### config.mk
export PLATFORM = asap7
export DESIGN_NAME = alu_arbiter
export DESIGN_NICKNAME = d
export VERILOG_FILES = /design/src/rtl/alu_arbiter.sv
export SDC_FILE = /design/constraint.sdc
export NUM_CORES = 1
export LEC_CHECK = 0
export BUFFER_PORTS_ARGS = -buffer_cell BUFx2_ASAP7_75t_R
export CAP_MARGIN = 0
export CORE_MARGIN = 1.2
export CORE_UTILIZATION = 40
export CORNER = TC
export CTS_CLUSTER_DIAMETER = 50
export DETAILED_ROUTE_END_ITERATION = 16
export PLACE_DENSITY = 0.71
export REMOVE_ABC_BUFFERS = 1
export SLEW_MARGIN = 20
export SYNTH_ARGS = -nofsm -noshare
export SYNTH_HDL_FRONTEND = slang
export SYNTH_SLANG_ARGS = --single-unit
### constraint.sdc
# times in ps, capacitances in fF
create_clock -name clk -period 605 [get_ports clk]
set_clock_uncertainty 20 [all_clocks]
set_input_delay 30.25 -clock clk [delete_from_list [all_inputs] [get_ports clk]]
set_output_delay 30.25 -clock clk [all_outputs]
set_load 0.5 [all_outputs]
### src/rtl/alu_arbiter.sv
`default_nettype none
// =============================================================================
// Module : alu_arbiter
// Two-requester round-robin front end for a shared combinational ALU.
// Rev    : 1.0
// =============================================================================
module alu_arbiter #(
  parameter int DATA_WIDTH = 32
) (
  input  logic                  clk,
  input  logic                  rst_n,
  input  logic                  r0_valid,
  output logic                  r0_ready,
  input  logic [DATA_WIDTH-1:0] r0_a,
  input  logic [DATA_WIDTH-1:0] r0_b,
  input  logic [1:0]            r0_op,
  input  logic                  r1_valid,
  output logic                  r1_ready,
  input  logic [DATA_WIDTH-1:0] r1_a,
  input  logic [DATA_WIDTH-1:0] r1_b,
  input  logic [1:0]            r1_op,
  output logic [DATA_WIDTH-1:0] alu_a,
  output logic [DATA_WIDTH-1:0] alu_b,
  output logic [1:0]            alu_option,
  input  logic [DATA_WIDTH-1:0] alu_out,
  output logic                  rsp_valid,
  output logic [DATA_WIDTH-1:0] rsp_data,
  output logic                  rsp_id,
  input  logic                  rsp_ready
);

  localparam logic [1:0] C_IDLE = 2'd0;
  localparam logic [1:0] C_EXEC = 2'd1;
  localparam logic [1:0] C_RESP = 2'd2;

  logic [1:0] r_state;
  logic       r_id;
  logic       r_last_grant;

  logic       w_idle;
  logic       w_grant0;
  logic       w_grant1;

  // Ready is gated by rst_n so nothing looks accepted while reset is held.
  assign w_idle   = (r_state == C_IDLE) && rst_n;
  assign w_grant0 = w_idle && r0_valid && (!r1_valid ||  r_last_grant);
  assign w_grant1 = w_idle && r1_valid && (!r0_valid || !r_last_grant);

  assign r0_ready = w_grant0;
  assign r1_ready = w_grant1;

  always_ff @(posedge clk or negedge rst_n) begin
    if (!rst_n) begin
      r_state      <= C_IDLE;
      r_id         <= 1'b0;
      r_last_grant <= 1'b1;
      alu_a        <= '0;
      alu_b        <= '0;
      alu_option   <= 2'b00;
      rsp_valid    <= 1'b0;
      rsp_data     <= '0;
      rsp_id       <= 1'b0;
    end else begin
      case (r_state)
        C_IDLE: begin
          if (w_grant0) begin
            alu_a        <= r0_a;
            alu_b        <= r0_b;
            alu_option   <= r0_op;
            r_id         <= 1'b0;
            r_last_grant <= 1'b0;
            r_state      <= C_EXEC;
          end else if (w_grant1) begin
            alu_a        <= r1_a;
            alu_b        <= r1_b;
            alu_option   <= r1_op;
            r_id         <= 1'b1;
            r_last_grant <= 1'b1;
            r_state      <= C_EXEC;
          end
        end
        C_EXEC: begin
          rsp_data  <= alu_out;
          rsp_id    <= r_id;
          rsp_valid <= 1'b1;
          r_state   <= C_RESP;
        end
        C_RESP: begin
          // Returning to IDLE here means no acceptance in the consume cycle.
          if (rsp_ready) begin
            rsp_valid <= 1'b0;
            r_state   <= C_IDLE;
          end
        end
        default: begin
          rsp_valid <= 1'b0;
          r_state   <= C_IDLE;
        end
      endcase
    end
  end

endmodule
`default_nettype wire

==> impl_summary.md <==
Logic synthesis
The warning count from the yosys run is 1. The netlist uses 21 different library cells. DFFASRHQNx1 takes more of the synthesized area than any other cell. Of all flip-flops after synthesis, the portion carrying an async set or reset was 100%. Synthesis produced a netlist whose cell count is 691.

The mean area per synthesized cell is 0.143 µm². Synthesis inferred 104 register bits. The most instantiated flip-flop cell in the synthesis netlist is DFFASRHQNx1. The synthesized cell area is 98.9 µm². The sequential cell area fraction in the yosys report is 39.9%. The top cell type's share of synthesized area is 39.9%. In the post-synthesis netlist, the biggest area contributors are DFFASRHQNx1 (40%), AO31x2 (16%), AOI22x1 (9.7%).

Drt
The total iterations of the first detailed-routing run is 4. Summed over all layers, the routed wires come to 2.77 mm. The detail route stage leaves a number of antenna-violating nets equal to 0. The detail-routed via count per cell is 6.31. After detailed routing, the wire length on M2 is 883 µm. Dividing the detail-routed wire length by the instance count gives 1.94 µm.

The starting DRC count in detailed routing is 297. The M3 routed wirelength is 1.28 mm. Detailed routing inserted a total of 9011 vias. The routed design uses 492 µm of M4 wire. In the routed design, unresolved DRC markers number 0.

Layout
The final net count is 1480. The area added between synthesis and finish is 47.1%. The number of diodes added for antenna fixing is 0. Excluding fillers, the count of instances in the completed layout stands at 1427.

The share of final-layout standard cells stronger than drive strength 1 is 55.5%. Measured on the finished design, the core utilization comes to 60.3%.

Clock tree
The buffer levels on the longest clock path is 2. The CTS H-tree depth is 3. TritonCTS built the clock tree. The cell sitting at the root of the clock tree is a BUFx4. Clock-pin slew was measured on the worst setup and hold paths at 29 ps.

After clock tree synthesis, the repair step resized 0 gates. The number of CTS-inserted buffers is 9. Counting every sink on the clock net gives 104. The source-to-sink clock delay at the later pin of the worst-skew pair is 65 ps.

Timing
The shortest clock period the worst path allows after layout is 423 ps. The worst slew margin relative to its limit is 15.0%. Setup repair after global routing left no endpoint under its margin.

For this run, the top clock speed supported by timing is 2370 MHz. The setup-violating endpoint count in the final report is 0. The number of hold violations in the final report was 0. The final worst-path cycle share is 69.8%.

The final max-slew violation count is 0. For the pin with the worst max-slew slack, the measured transition is 272 ps.

Placed design
The number of placed instances, taps included is 1118. Buffers placed on the I/O ports in this run total 270. Once detailed placement completed, the half-perimeter wirelength came to 1.75 mm. Routability-driven placement finished with a final weighted congestion of 0.524.

Run status
The flow ran to the end, and the final reports show no timing, DRC or antenna violations.

Critical path
Data arrives at the worst endpoint at 372 ps. The critical path required time is 555 ps. The critical path goes through BUFx3 > AND3x1 > BUFx6f > OA211x2 > BUFx2. The start-to-end type of the worst setup path is flip-flop to primary output. The maximum fanout along the worst path is 65. STA classifies the critical path startpoint as a flip-flop. The worst setup path is captured at a primary output. On the worst path, the slowest cell contributes a delay of 70 ps. The cell at the slowest stage of the critical path is OA211x2.

Min path
In this run the worst hold path is classified as primary input to flip-flop.

Floorplanning
Measured along the y axis, the die boundary spans 18.1 µm. The area of the die is 328 µm². In this run the standard cell core region covers 241 µm². The I/O pin count is 271. The initial utilization of the core area, before any placement, comes to 41.0%. The horizontal extent of the die is 18.1 µm. The initialized floorplan defines 57 standard-cell rows.

Pwr
For this design the static power due to leakage is 101 nW. The worst supply voltage drop on vdd is 2.45 mV. The total power divided by cell area is 6950 nW/µm². The clock share of power is 9.8%. In this run switching power makes up 35.6% of total power. Of the total power, registers draw 38.9%. The total internal power is 0.000650 W. The analysis attributes to net switching a power of 0.000360 W. After layout, the design draws a total of 0.00101 W. Combinational logic burns 51.3% of the power.

Global routing
The first-pass GRT wire length is 4.16 mm. The residual overflow from global routing is 0. The number of global-route vias before repair came to 8166.

Global routing used 9.75% of the available tracks across all layers. The maximum number of pins on one net before global-route repair is 135.

Flow run
The number of max-capacitance violations reported is 0.
==> stage by stage <==
stage / hold WS, ps / cell area, µm² / TNS, ps / setup slack [ps]
floorplan: -16.4 / 97.4 / -26444 / -388
global placement: 36.9 / 121 / 0 / 180
detailed placement: 36.7 / 121 / 0 / 181
CTS: -22.4 / 140 / 0 / 136
global route: -0.165 / 145 / 0 / 154
finish: 1.37 / 145 / 0 / 182
==> timing repair <==
item                      in CTS  in global routing
hold buffers                 229                 62
setup buffers                  0                  0
hold endpoints to repair     154                 87
==> layer usage <==
layer / vias to the layer above / part of all wire (%) / GRT usage (%)
M5: 2 / 3.7 / 2.47
M2: 4801 / 32 / 21.1
M7: - / 0 / 0
M4: 115 / 18 / 6.42
M6: 0 / 0.32 / 0
M1: 3437 / - / -
M3: 656 / 46 / 18.2
==> worst max-delay path, delay by kind of cell (launching register included) <==
kind / cells / cell delay [ps]
buffers and inverters: 3 / 118
AO/OA/AOI/OAI: 1 / 70
flip-flops: 1 / 59
AND/OR/NAND/NOR: 1 / 41
==> placed cells by master (no fill, tap or decap), drive strengths merged, types with 4 or more instances in the layout <==
cell / count
AO31: 66
OA211: 67
NAND2: 70
OA21: 4
AO21: 34
BUF: 587
DFFASRHQN: 104
AND3: 33
AOI22: 66
TIEHI: 104
INV: 174
==> power groups by stage <==
| stage | clock (W) | combinational [W] | sequential [W] |
|---|---|---|---|
| floorplan | 0 | 0.000256 | 0.000396 |
| global placement | 0 | 0.000419 | 0.000399 |
| detailed placement | 0 | 0.000423 | 0.000399 |
| CTS | 0.000101 | 0.000488 | 0.000393 |
| global route | 0.000106 | 0.000547 | 0.000399 |
| finish | 0.0000988 | 0.000518 | 0.000393 |
==> final cells by class <==
cell class | instances | area, µm²
Timing Repair Buffer | 575 | 43.4
Clock buffer | 12 | 1.24
Clock inverter | 1 | 0.0729
Multi-Input combinational cell | 344 | 45.8
Fill cell | 1069 | 95.6
Inverter | 173 | 7.58
Sequential cell | 104 | 39.4
Tie cell | 104 | 4.55
Tap cell | 114 | 3.32
==> state kept, by name (all words and copies together), names as in the netlist <==
signal        count
r_state           2
alu_a            32
r_id              1
rsp_data         32
alu_option        2
alu_b            32
rsp_id            1
rsp_valid         1
r_last_grant      1
==> final timing paths <==
check / startpoint / endpoint / slack (ps) / depth (start not counted)
worst max-delay path: r_state[1] / r1_ready / 182 / 5
worst min-delay path: r0_b[6] / alu_b[6] / 1 / 5
worst max register to register: r_state[1] / alu_a[8] / 186 / 7
worst min register to register: rsp_data[28] / rsp_data[28] / 49 / 2
max in group asynchronous: rst_n / alu_b[11] / 388 / 5
min in group asynchronous: rst_n / rsp_data[10] / 14 / 4
==> cells by family (layout without fill, tap and decap cells) <==
family / after synthesis / in the layout / synth area share (%)
AO/OA/AOI/OAI: 237 / 237 / 36.6
buffers and inverters: 242 / 761 / 13.7
flip-flops: 104 / 104 / 39.9
other: 1 / 104 / 0.0442
AND/OR/NAND/NOR: 107 / 107 / 9.69
==> synthesized netlist by cell type (4+ instances only) <==
master       instances
AOI22x1             66
BUFx2               50
DFFASRHQNx1        104
BUFx4f               8
INVx1              172
BUFx3                5
AO31x2              66
AO21x1              34
OA211x2             67
OA21x2               4
AND3x1              33
NAND2x1             69
BUFx6f               5
Note: power is estimated with default switching activity, not from simulation.
